File: config.mk
export PLATFORM = asap7
export DESIGN_NAME = mem_port_arbiter
export DESIGN_NICKNAME = d
export VERILOG_FILES = /design/src/rtl/mem_port_arbiter.sv
export SDC_FILE = /design/constraint.sdc
export NUM_CORES = 1
export LEC_CHECK = 0
export BUFFER_PORTS_ARGS = -buffer_cell BUFx2_ASAP7_75t_R
export CELL_PAD_IN_SITES_DETAIL_PLACEMENT = 1
export CELL_PAD_IN_SITES_GLOBAL_PLACEMENT = 2
export CORE_ASPECT_RATIO = 0.8
export CORE_MARGIN = 1
export CORE_UTILIZATION = 13
export CORNER = TC
export CTS_CLUSTER_DIAMETER = 5
export DETAILED_ROUTE_END_ITERATION = 8
export HOLD_SLACK_MARGIN = 15.0
export PLACE_DENSITY = 0.85
export RECOVER_POWER = 50
export SYNTH_ARGS = -nofsm -noshare
export SYNTH_HDL_FRONTEND = slang
export SYNTH_SLANG_ARGS = --single-unit
File: constraint.sdc
# times in ps, capacitances in fF
create_clock -name clk_cpu -period 197 [get_ports clk_cpu]
set_input_delay 9.85 -clock clk_cpu [delete_from_list [all_inputs] [get_ports clk_cpu]]
set_output_delay 9.85 -clock clk_cpu [all_outputs]
set_load 2 [all_outputs]
File: src/rtl/mem_port_arbiter.sv
// mem_port_arbiter
//   Shares one single-port word RAM between instruction fetch (I) and
//   load/store (D). It grants at most one request per cycle, drives the RAM
//   command from the winner, and returns the one-cycle-later read data to
//   the port that issued the read.
//
//   Default arbitration: D has priority. I is forced to win once it has lost
//   STARVE_LIMIT consecutive cycles while requesting.
//   Define MEM_ARB_RR_EN for round-robin arbitration. The starvation counter
//   is then unused and tied to 0.
//
// Ports
//   clk_cpu, reset          clock, synchronous active-high reset
//   if_req/if_adrs          fetch request and word-aligned byte address
//   if_gnt                  fetch granted this cycle (combinational)
//   if_rvalid/if_rdata      fetch response, rdata is 0 when not valid
//   d_req/d_we/d_adrs/
//   d_wdata/d_be            load/store request
//   d_gnt                   load/store granted this cycle (combinational)
//   d_rvalid/d_rdata        load response, rdata is 0 when not valid
//   mem_en/mem_we/mem_adrs/
//   mem_wdata/mem_be        RAM command, all zero when nothing is granted
//   mem_q                   RAM read data, valid the cycle after a read
module mem_port_arbiter #(
  parameter int unsigned STARVE_LIMIT = 4
) (
  input  logic        clk_cpu,
  input  logic        reset,
  input  logic        if_req,
  input  logic [31:0] if_adrs,
  output logic        if_gnt,
  output logic        if_rvalid,
  output logic [31:0] if_rdata,
  input  logic        d_req,
  input  logic        d_we,
  input  logic [31:0] d_adrs,
  input  logic [31:0] d_wdata,
  input  logic [3:0]  d_be,
  output logic        d_gnt,
  output logic        d_rvalid,
  output logic [31:0] d_rdata,
  output logic        mem_en,
  output logic        mem_we,
  output logic [31:0] mem_adrs,
  output logic [31:0] mem_wdata,
  output logic [3:0]  mem_be,
  input  logic [31:0] mem_q
);

  typedef enum logic [1:0] {
    IDLE = 2'd0,
    RD_I = 2'd1,
    RD_D = 2'd2
  } state_t;

  state_t     state, state_next;
  logic [3:0] starve_cnt;

`ifdef MEM_ARB_RR_EN
  // last_winner: 0 = I, 1 = D. On a conflict the other port wins.
  logic last_winner;

  always_comb begin
    if_gnt = 1'b0;
    d_gnt  = 1'b0;
    if (!reset) begin
      if (if_req && d_req) begin
        d_gnt  = ~last_winner;
        if_gnt = last_winner;
      end else begin
        if_gnt = if_req;
        d_gnt  = d_req;
      end
    end
  end

  always_ff @(posedge clk_cpu) begin
    if (reset) begin
      last_winner <= 1'b0;
    end else if (d_gnt) begin
      last_winner <= 1'b1;
    end else if (if_gnt) begin
      last_winner <= 1'b0;
    end
  end

  assign starve_cnt = '0;
`else
  logic force_i;

  assign force_i = if_req && (starve_cnt == 4'(STARVE_LIMIT));

  always_comb begin
    if_gnt = 1'b0;
    d_gnt  = 1'b0;
    if (!reset) begin
      d_gnt  = d_req && !force_i;
      if_gnt = if_req && !d_gnt;
    end
  end

  // Counts cycles in which I requests but D is granted. It never exceeds
  // STARVE_LIMIT, because I wins at the limit and that grant clears it.
  always_ff @(posedge clk_cpu) begin
    if (reset) begin
      starve_cnt <= '0;
    end else if (!if_req || if_gnt) begin
      starve_cnt <= '0;
    end else if (d_gnt) begin
      starve_cnt <= starve_cnt + 4'd1;
    end
  end
`endif

  // RAM command mux from the winner.
  always_comb begin
    mem_en    = 1'b0;
    mem_we    = 1'b0;
    mem_adrs  = '0;
    mem_wdata = '0;
    mem_be    = '0;
    if (if_gnt) begin
      mem_en   = 1'b1;
      mem_adrs = if_adrs;
      mem_be   = '1;
    end else if (d_gnt) begin
      mem_en    = 1'b1;
      mem_we    = d_we;
      mem_adrs  = d_adrs;
      mem_wdata = d_wdata;
      mem_be    = d_be;
    end
  end

  // Response FSM: records which port owns the read issued on this edge.
  always_ff @(posedge clk_cpu) begin
    if (reset) begin
      state <= IDLE;
    end else begin
      state <= state_next;
    end
  end

  always_comb begin
    state_next = IDLE;
    if (if_gnt) begin
      state_next = RD_I;
    end else if (d_gnt && !d_we) begin
      state_next = RD_D;
    end
  end

  // Reset masks a response that is still registered, so a read in flight
  // when reset arrives is dropped and never appears.
  assign if_rvalid = (state == RD_I) && !reset;
  assign d_rvalid  = (state == RD_D) && !reset;
  assign if_rdata  = if_rvalid ? mem_q : '0;
  assign d_rdata   = d_rvalid  ? mem_q : '0;

endmodule

==> flow_summary_export.csv, run 1 <==
group,metric,value,unit
timing,rsz0062_at_grt,"true",
cells_and_area,final_net_count,688,
timing,setup_viol_count_final,138,
timing,tightestPinTransition,66.0,ps
grt,grt_max_degree,39,
setup_path,cp-end-kind,"output pin",
cells_and_area,diodes,0,
clock_network,cts_made_buffers,3,
detailed_routing,postRouteAntennaNets,0,
place,dp_hpwl,1200,µm
power,p_leak,102,nW
logic_synthesis,synthCells,260,
timing,hold_viol_final,0,
setup_path,crit_buf_inv,2,
detailed_routing,drtIter0Drc,52,
setup_path,cp_top_family,"simple AND/OR/NAND/NOR gates",
clock_network,cts_root_buf,"BUFx4",
timing,period_minus_slack,278,ps
grt,grt_pass1_vias,4184,
logic_synthesis,syn_nets,397,
place,io_buffers,274,
detailed_routing,drc,0,
die,ios,275,
power,powerDensity,4970,nW/µm²
timing,fin_ws,-81.2,ps
die,dieHeight,14.3,µm
worst_hold_path,hold_path.class,"primary input to register",
clock_network,clock_path_buffers,2,
timing,post-route-period-util,141,%
run_status,run_status,"finished, violations left",
detailed_routing,drt-vias-per-instance,6.05,
setup_path,cp_slowest_cell,"DFFHQNx1",
die,initial_core_util,13.2,%
logic_synthesis,ys_seq_area_share,7.13,%
timing,fin_skew,0.762,ps
place,gp_congestion,0.562,
cells_and_area,area_delta_synth_final,167,%
clock_network,cts.sinks,6,
logic_synthesis,synth_area_per_cell,0.0944,µm²
grt,grt_use_total,7.50,%
setup_path,critPathLaunchType,"register",
cells_and_area,fillers,1143,
die,coreArea,186,µm²
clock_network,htreeDepth,1,
run_status,violations,"negative setup slack",
die,die_w,17.4,µm
timing,slew_violations,0,
detailed_routing,drt-wirelength-per-cell,2.53,µm
clock_network,clk_latency,45,ps
setup_path,crit_path_max_incr_delay,56,ps
cells_and_area,utilization,35.2,%
place,dpl-instance-area,49.5,µm²
logic_synthesis,synthDistinctLibCells,16,
setup_path,critPathKind,"register to output pin",
die,dieArea,248,µm²
setup_path,worstPathCellList,"AND3x4, AO31x2, BUFx6f, AND3x1, OA21x2, BUFx6f",
detailed_routing,wirelength,1610,µm
timing,max_slew_margin,79.4,%
clock_network,cts_tree,"done",
cells_and_area,layout.cells.most_common_list,"BUFx6f, BUFx2, AND2x4",
logic_synthesis,synth_warnings,1,
cells_and_area,design_area,65.7,µm²
setup_path,worst_ep_arrival_time,268,ps
grt,grt_overflow,0,
clock_network,clk_pin_slew,11,ps
setup_path,required,187,ps
timing,fmax,3600,MHz
detailed_routing,vias,3865,
setup_path,cp_max_fo,17,
logic_synthesis,syn_area,24.6,µm²
logic_synthesis,synth_seq_cells,6,
die,rows,45,
flow_run,maxCapViolations,0,
detailed_routing,drt_pass1_iterations,2,
power,ir_drop,1.59,mV
cells_and_area,drive_above_1_share,84.7,%
setup_path,cpMostUsedCell,"BUFx6f",
grt,grt_first_pass_wirelength,2370,µm
synth_stat cells:
master	instances	area, µm²
OR2x2	4	0.350
OR3x1	1	0.0875
BUFx2	13	0.948
AND4x1	5	0.510
BUFx3	14	1.22
XOR2x2	2	0.321
AO31x2	1	0.233
NAND3x1	1	0.160
AND2x2	101	8.84
BUFx4f	1	0.117
AND3x1	70	6.12
OAI21x1	1	0.117
INVx1	6	0.262
OA21x2	33	3.37
DFFHQNx1	6	1.75
NOR2x2	1	0.146
metrics by stage:
stage / setup TNS (ps) / setup WS [ps] / power (W) / hold slack (ps) / std cells
2_1_floorplan: -1619 / -26.9 / 0.000136 / 21.2 / 260
3_3_place_gp: -1858 / -32.0 / 0.000226 / 40.6 / 619
3_5_place_dp: -2099 / -38.4 / 0.000228 / 41.0 / 619
4_1_cts: -7568 / -82.5 / 0.000322 / 22.0 / 641
5_1_grt: -8297 / -88.7 / 0.000339 / 26.1 / 639
6_report: -7251 / -81.2 / 0.000326 / 23.5 / 639
sequential cells by signal, indices dropped and copies added (netlist names):
name,count
starve_cnt,4
state,2
timing repair:
action,4_1_cts,5_1_grt
gates cloned,11,0
endpoints found under the hold margin,1,0
setup endpoints to repair,139,142
setup buffers,6,2
pin swaps,62,39
hold buffers,2,0
gates resized for setup,401,34
cell families (layout without fill, tap and decap cells):
group / Yosys count / after routing / synth area share, %
XOR/XNOR: 2 / 2 / 1.31
AND/OR/NAND/NOR: 183 / 183 / 66.0
AO/OA/AOI/OAI: 35 / 35 / 15.1
buffers and inverters: 34 / 323 / 10.4
flip-flops: 6 / 6 / 7.13
path summary, 6_finish.rpt:
check	start	endpoint	slack, ps	cells after the start
max	starve_cnt[1]$_SDFFE_PP0P_	mem_adrs[18]	-81	6
min	d_we	state[1]$_SDFF_PP0_	24	5
max reg2reg	starve_cnt[1]$_SDFFE_PP0P_	state[1]$_SDFF_PP0_	-25	6
min reg2reg	starve_cnt[2]$_SDFFE_PP0P_	starve_cnt[2]$_SDFFE_PP0P_	83	3
routing by layer:
metal | part of all wire (%) | vias to the layer above | wire [µm] | global-route usage, %
M1 | - | 1441 | - | -
M2 | 31 | 1894 | 500 | 12.8
M3 | 48 | 309 | 779 | 15.4
M4 | 7.7 | 221 | 124 | 3.03
M5 | 13 | 0 | 209 | 5.36
M7 | 0 | - | 0 | 0
M6 | 0 | 0 | 0 | 0
report_power, final:
| group | switching [W] | leakage (nW) | internal [W] |
|---|---|---|---|
| sequential | 0.000000504 | 1.33 | 0.0000372 |
| combinational | 0.0000964 | 100 | 0.000152 |
| clock | 0.0000127 | 0.358 | 0.0000271 |
final cells by class:
| type | instances | area, µm² | area share (%) |
|---|---|---|---|
| Clock buffer | 3 | 0.306 | 0.466 |
| Inverter | 6 | 0.277 | 0.422 |
| Multi-Input combinational cell | 220 | 26.5 | 40.3 |
| Sequential cell | 6 | 1.75 | 2.66 |
| Tap cell | 90 | 2.62 | 4.00 |
| Timing Repair Buffer | 314 | 34.2 | 52.2 |
tightest hold or removal path, stage by stage:
cell and delay (ps):
BUFx2 13, BUFx2 18, BUFx2 17, INVx1 6, AND2x4 17
No activity file was read; power rests on OpenSTA's default activity.
==> inputs of run 2 (changes only) <==
REMOVE_ABC_BUFFERS = 1   (was unset)
==> run 2 against run 1 <==
The flow still finishes with violations (negative setup slack). Count of clock-buffer cells in the layout unchanged. Flip-flop and latch count did not move. Setup slack worse by 6.1 ps. Combinational power fell by 8%. Largest cell class unchanged. Largest power group unchanged.
==> flow_summary_export.csv, run 2 (synthesis gave the netlist of run 1 again) <==
group,metric,value,unit
setup_path,crit_start,"starve_cnt[1]$_SDFFE_PP0P_",
clock_network,cts_root_buf,"BUFx4",
setup_path,worst_ep_arrival_time,274,ps
clock_network,htreeDepth,1,
setup_path,worstPathCellList,"AND3x2, AO31x2, BUFx6f, BUFx4f, AND3x1, OA21x2, BUFx3",
clock_network,cts_tree,"done",
detailed_routing,wirelength,1520,µm
detailed_routing,drc,0,
detailed_routing,vias,3754,
cells_and_area,design_area,63.0,µm²
setup_path,r2r-start,"starve_cnt[1]$_SDFFE_PP0P_",
place,dpl-instance-area,46.9,µm²
setup_path,crit_buf_inv,3,
cells_and_area,final_net_count,689,
die,dieHeight,14.3,µm
timing,post-route-period-util,144,%
cells_and_area,largest_reg_flops,4,
cells_and_area,utilization,33.8,%
run_status,run_status,"finished, violations left",
die,dieArea,248,µm²
timing,fmax,3520,MHz
setup_path,cp_max_fo,5,
clock_network,clk_latency,45,ps
grt,grt_first_pass_wirelength,2180,µm
setup_path,crit_path_max_incr_delay,55,ps
grt,grt_pass1_vias,3985,
clock_network,clk_pin_slew,12,ps
place,io_buffers,274,
setup_path,critPathKind,"register to output pin",
detailed_routing,drt-vias-per-instance,5.87,
cells_and_area,area_delta_synth_final,157,%
timing,hold-worst-slack,26.3,ps
grt,grt_max_degree,39,
timing,tns,-7923,ps
cells_and_area,largestRegisters,"starve_cnt: 4 flops, state: 2 flops",
die,initial_core_util,13.2,%
place,dp_hpwl,1090,µm
setup_path,cp_slowest_cell,"DFFHQNx1",
detailed_routing,drtIter0Drc,39,
grt,grt_overflow,0,
power,power,0.000308,W
die,rows,45,
setup_path,critPathLaunchType,"register",
setup_path,required,187,ps
setup_path,cp-end-kind,"output pin",
clock_network,cts_made_buffers,3,
die,die_w,17.4,µm
timing,tightestPinTransition,94.8,ps
timing,setup_viol_count_final,142,
timing,slew_violations,0,
power,powerDensity,4890,nW/µm²
timing,fin_ws,-87.3,ps
timing,max_slew_margin,70.4,%
timing,period_minus_slack,284,ps
flow_run,maxCapViolations,0,
setup_path,cp_top_family,"buffers and inverters",
run_status,violations,"negative setup slack",
worst_hold_path,hp-start,"d_we",
cells_and_area,layout.cells.most_common_list,"BUFx2, BUFx6f, AND2x4",
detailed_routing,drt_pass1_iterations,3,
die,coreArea,186,µm²
place,gp_congestion,0.551,
power,ir_drop,1.61,mV
power,p_leak,96.7,nW
detailed_routing,postRouteAntennaNets,0,
cells_and_area,regMostFlops,"starve_cnt",
cells_and_area,drive_above_1_share,84.9,%
worst_hold_path,hold_path.class,"primary input to register",
cells_and_area,layout_commonest_cell,"BUFx2",
cells_and_area,fillers,1112,
timing,fin_skew,0.927,ps
cells_and_area,diodes,0,
clock_network,clock_path_buffers,2,
timing,hold_viol_final,0,
clock_network,cts.sinks,6,
grt,grt_use_total,6.86,%
timing,rsz0062_at_grt,"true",
detailed_routing,drt-wirelength-per-cell,2.38,µm
die,ios,275,
run 2: worst register-to-register path, stage by stage, from the launching register on:
cell and delay [ps]:
DFFHQNx1 54, AND3x2 25, BUFx3 21, NAND3x2 28
AND4x2 47, AND3x1 26
run 2: path summary, 6_finish.rpt:
check / endpoint / slack, ps / cells past startpoint
min: state[1]$_SDFF_PP0_ / 26 / 5
max reg2reg: starve_cnt[2]$_SDFFE_PP0P_ / -16 / 5
min reg2reg: starve_cnt[2]$_SDFFE_PP0P_ / 86 / 3
max: mem_adrs[13] / -87 / 7
run 2: layout make-up:
type,count,area [µm²],area share (%)
tap,90,2.62,4.17
multi-input combinational,220,24.7,39.2
sequential,6,1.75,2.78
inverter,6,0.277,0.440
clock buffer,3,0.306,0.486
timing repair buffer,315,33.4,53.0
run 2: metrics by stage:
| stage | cells | setup WS (ps) |
|---|---|---|
| 4_1_cts | 634 | -84.7 |
| 3_5_place_dp | 614 | -42.4 |
| 5_1_grt | 640 | -96.7 |
| 2_1_floorplan | 232 | -93.2 |
| 6_report | 640 | -87.3 |
| 3_3_place_gp | 614 | -37.1 |
run 2: repair_timing:
action,4_1_cts,5_1_grt
pin swaps,35,31
hold buffers,2,0
endpoints found under the hold margin,1,0
resized for setup,317,65
cloned,10,4
setup endpoints to repair,142,142
setup buffers,5,2
run 2: where the power goes:
group          internal, W  switching, W   total, W
clock network    0.0000271     0.0000130  0.0000401
logic             0.000141     0.0000891   0.000230
registers        0.0000372   0.000000464  0.0000377
total             0.000205      0.000103   0.000308
run 2: layer usage:
layer / vias to the layer above / GRT usage (%) / wire (µm)
M6: 0 / 0 / 0
M2: 1814 / 11.7 / 477
M7: - / 0 / 0
M5: 0 / 3.97 / 153
M1: 1443 / - / -
M4: 166 / 4.15 / 187
M3: 331 / 13.8 / 705
==> inputs of run 3 (changes only) <==
ABC_AREA = 1   (was unset)
CORE_UTILIZATION = 15   (was 13)
CTS_CLUSTER_SIZE = 30   (was unset)
GPL_ROUTABILITY_DRIVEN = 1   (was unset)
PLACE_DENSITY = 0.84   (was 0.85)
==> run 3 against run 2 <==
Critical path type unchanged. Critical endpoint is now mem_adrs[10]. Maximum frequency rose by 2.2%. The run still ends with negative setup slack unresolved. Cell area rose by 8.6%. Register-to-register slack got worse by 14 ps. Largest power group unchanged.
==> flow_summary_export.csv, run 3 <==
group,metric,value,unit
run_status,run_status,"finished, violations left",
run_status,violations,"negative setup slack",
timing,tightestPinTransition,62.6,ps
cells_and_area,final_net_count,707,
setup_path,critPathLaunchType,"register",
die,rows,45,
logic_synthesis,ys_seq_area_share,6.07,%
die,initial_core_util,15.4,%
cells_and_area,layout.cells.most_common_list,"BUFx2, BUFx6f, BUFx3",
logic_synthesis,synthCells,267,
timing,hold_viol_final,0,
detailed_routing,drtIter0Drc,35,
logic_synthesis,async_flop_share,0,%
logic_synthesis,syn_area,28.8,µm²
detailed_routing,postRouteAntennaNets,0,
die,coreArea,188,µm²
grt,grt_use_total,6.78,%
worst_hold_path,holdPathStages,5,
clock_network,clk_latency,45,ps
place,dp.cells,632,
cells_and_area,layout_commonest_cell,"BUFx2",
logic_synthesis,synthFlopType,"DFFHQNx1",
logic_synthesis,synth_warnings,1,
worst_hold_path,hp-start,"d_we",
place,place_ws,-32.5,ps
setup_path,cp_slowest_cell,"DFFHQNx1",
timing,max_slew_margin,80.4,%
timing,fin_skew,1.01,ps
die,dieArea,252,µm²
flow_run,maxCapViolations,0,
place,dp_hpwl,1180,µm
timing,hold-worst-slack,26.1,ps
setup_path,critPathKind,"register to output pin",
cells_and_area,final_cells,658,
cells_and_area,drive_above_1_share,73.2,%
timing,fmax,3600,MHz
setup_path,r2r-start,"starve_cnt[0]$_SDFFE_PP0P_",
setup_path,worst_ep_arrival_time,268,ps
setup_path,required,187,ps
power,ir_drop,1.10,mV
cells_and_area,fillers,1136,
worst_hold_path,hold_path_end,"state[1]$_SDFF_PP0_",
timing,period_minus_slack,278,ps
setup_path,r2r-end,"state[1]$_SDFF_PP0_",
die,die_w,17.5,µm
timing,post-route-period-util,141,%
place,io_buffers,274,
setup_path,worstPathCellList,"NAND2x2, BUFx3, OAI21x1, BUFx6f, NAND3x1, NAND2x1, BUFx2",
detailed_routing,drt-wirelength-per-cell,2.29,µm
logic_synthesis,synthDistinctLibCells,16,
cells_and_area,area_delta_synth_final,137,%
clock_network,clock_path_buffers,2,
cells_and_area,largestRegisters,"starve_cnt: 4 flops, state: 2 flops",
logic_synthesis,synth_area_per_cell,0.108,µm²
setup_path,r2r_cells,8,
worst_hold_path,hold_path.class,"primary input to register",
logic_synthesis,yosys.area.top_type,"NAND3x1",
logic_synthesis,ys_top_cells_by_count,"AND2x2, NAND3x1, NAND2x1",
grt,grt_max_degree,40,
die,dieHeight,14.4,µm
clock_network,cts.sinks,6,
detailed_routing,wirelength,1510,µm
die,ios,275,
detailed_routing,vias,3772,
power,p_leak,91.2,nW
logic_synthesis,synthTopCellsByArea,"NAND3x1, AND2x2, NAND2x1",
clock_network,cts_made_buffers,3,
setup_path,cp_max_fo,10,
grt,grt_pass1_vias,4037,
clock_network,cts_root_buf,"BUFx4",
setup_path,cp-end-kind,"output pin",
setup_path,crit_path_max_incr_delay,62,ps
timing,slew_violations,0,
grt,grt_first_pass_wirelength,2180,µm
place,gp_congestion,0.583,
power,powerDensity,4830,nW/µm²
detailed_routing,drt_pass1_iterations,2,
setup_path,reg2reg_slack,-30,ps
detailed_routing,drt-vias-per-instance,5.73,
clock_network,clk_pin_slew,12,ps
clock_network,cts_tree,"done",
grt,grt_overflow,0,
timing,fin_ws,-81.2,ps
logic_synthesis,yosys.area.top_type_share,36.2,%
timing,setup_viol_count_final,144,
detailed_routing,drc,0,
cells_and_area,largest_reg_flops,4,
timing,rsz0062_at_grt,"true",
cells_and_area,regMostFlops,"starve_cnt",
cells_and_area,diodes,0,
logic_synthesis,synth_seq_cells,6,
clock_network,htreeDepth,1,
-- run 3: cell types whose count changed after synthesis, moves of 4 or more --
cell / before / now
NAND3x1: 1 / 65
NAND2x1: 0 / 37
AND2x2: 101 / 65
AND3x1: 70 / 36
OA21x2: 33 / 0
BUFx3: 14 / 1
BUFx2: 13 / 25
INVx1: 6 / 13
NOR2x1: 0 / 6
AND4x1: 5 / 0
OAI21x1: 1 / 5
OR2x2: 4 / 0
-- run 3: metrics by stage --
step           power [W]  TNS [ps]  utilization [%]  instance area, µm²
2_1_floorplan   0.000128    -30477                -                26.7
5_1_grt         0.000343     -9096             36.4                68.4
4_1_cts         0.000315     -7955             33.6                63.0
3_5_place_dp    0.000236     -2105             28.1                52.7
3_3_place_gp    0.000234     -1961             28.1                52.7
6_report        0.000330     -7872             36.4                68.4
-- run 3: cells by family (layout without fill, tap and decap cells) --
| group | after synthesis | after routing | share of synthesized area (%) |
|---|---|---|---|
| buf+inv | 41 | 342 | 9.41 |
| compound gates | 7 | 7 | 2.73 |
| xor+xnor | 2 | 2 | 1.11 |
| flops | 6 | 6 | 6.07 |
| simple gates | 211 | 211 | 80.7 |
-- run 3: worst max-delay path: cells and delay by family (launching register included) --
kind / cells / cell delay [ps]
AND/OR/NAND/NOR: 3 / 43
buffers and inverters: 3 / 80
AO/OA/AOI/OAI: 1 / 33
flip-flops: 1 / 62
-- run 3: metal layers --
| layer | up-vias | wire length [µm] | global-route usage, % |
|---|---|---|---|
| M1 | 1459 | - | - |
| M2 | 1824 | 462 | 11.9 |
| M3 | 314 | 686 | 13.2 |
| M4 | 173 | 197 | 3.99 |
| M5 | 2 | 162 | 4.23 |
| M6 | 0 | 0 | 0 |
| M7 | - | 0 | 0 |
-- run 3: worst max path at each step --
stage	startpoint	to	cells past startpoint
after global placement	starve_cnt[0]$_SDFFE_PP0P_	mem_adrs[13]	8
after floorplan	reset	if_gnt	4
final	starve_cnt[1]$_SDFFE_PP0P_	mem_adrs[10]	7
after CTS	starve_cnt[0]$_SDFFE_PP0P_	mem_adrs[10]	7
after detailed placement	starve_cnt[0]$_SDFFE_PP0P_	mem_adrs[6]	8
after global routing	starve_cnt[1]$_SDFFE_PP0P_	mem_adrs[10]	7
-- run 3: final cells by class --
cell class,count,area (µm²),share of cell area (%)
Tap cell,90,2.62,3.84
Inverter,13,0.642,0.938
Clock buffer,3,0.306,0.448
Timing Repair Buffer,326,33.2,48.5
Sequential cell,6,1.75,2.56
Multi-Input combinational cell,220,29.9,43.7
-- run 3: report_power, final --
group / total (W) / switching, W / internal [W]
clock: 0.0000398 / 0.0000127 / 0.0000271
combinational: 0.000253 / 0.000119 / 0.000134
sequential: 0.0000378 / 0.000000564 / 0.0000372
-- run 3: timing repair --
item                                   in CTS  in global routing
setup endpoints to repair                 143                144
setup buffers                               6                  5
hold buffers                                3                  0
resized for setup                         240                127
cloned                                      9                  2
endpoints found under the hold margin       1                  0
pin swaps                                  53                 50
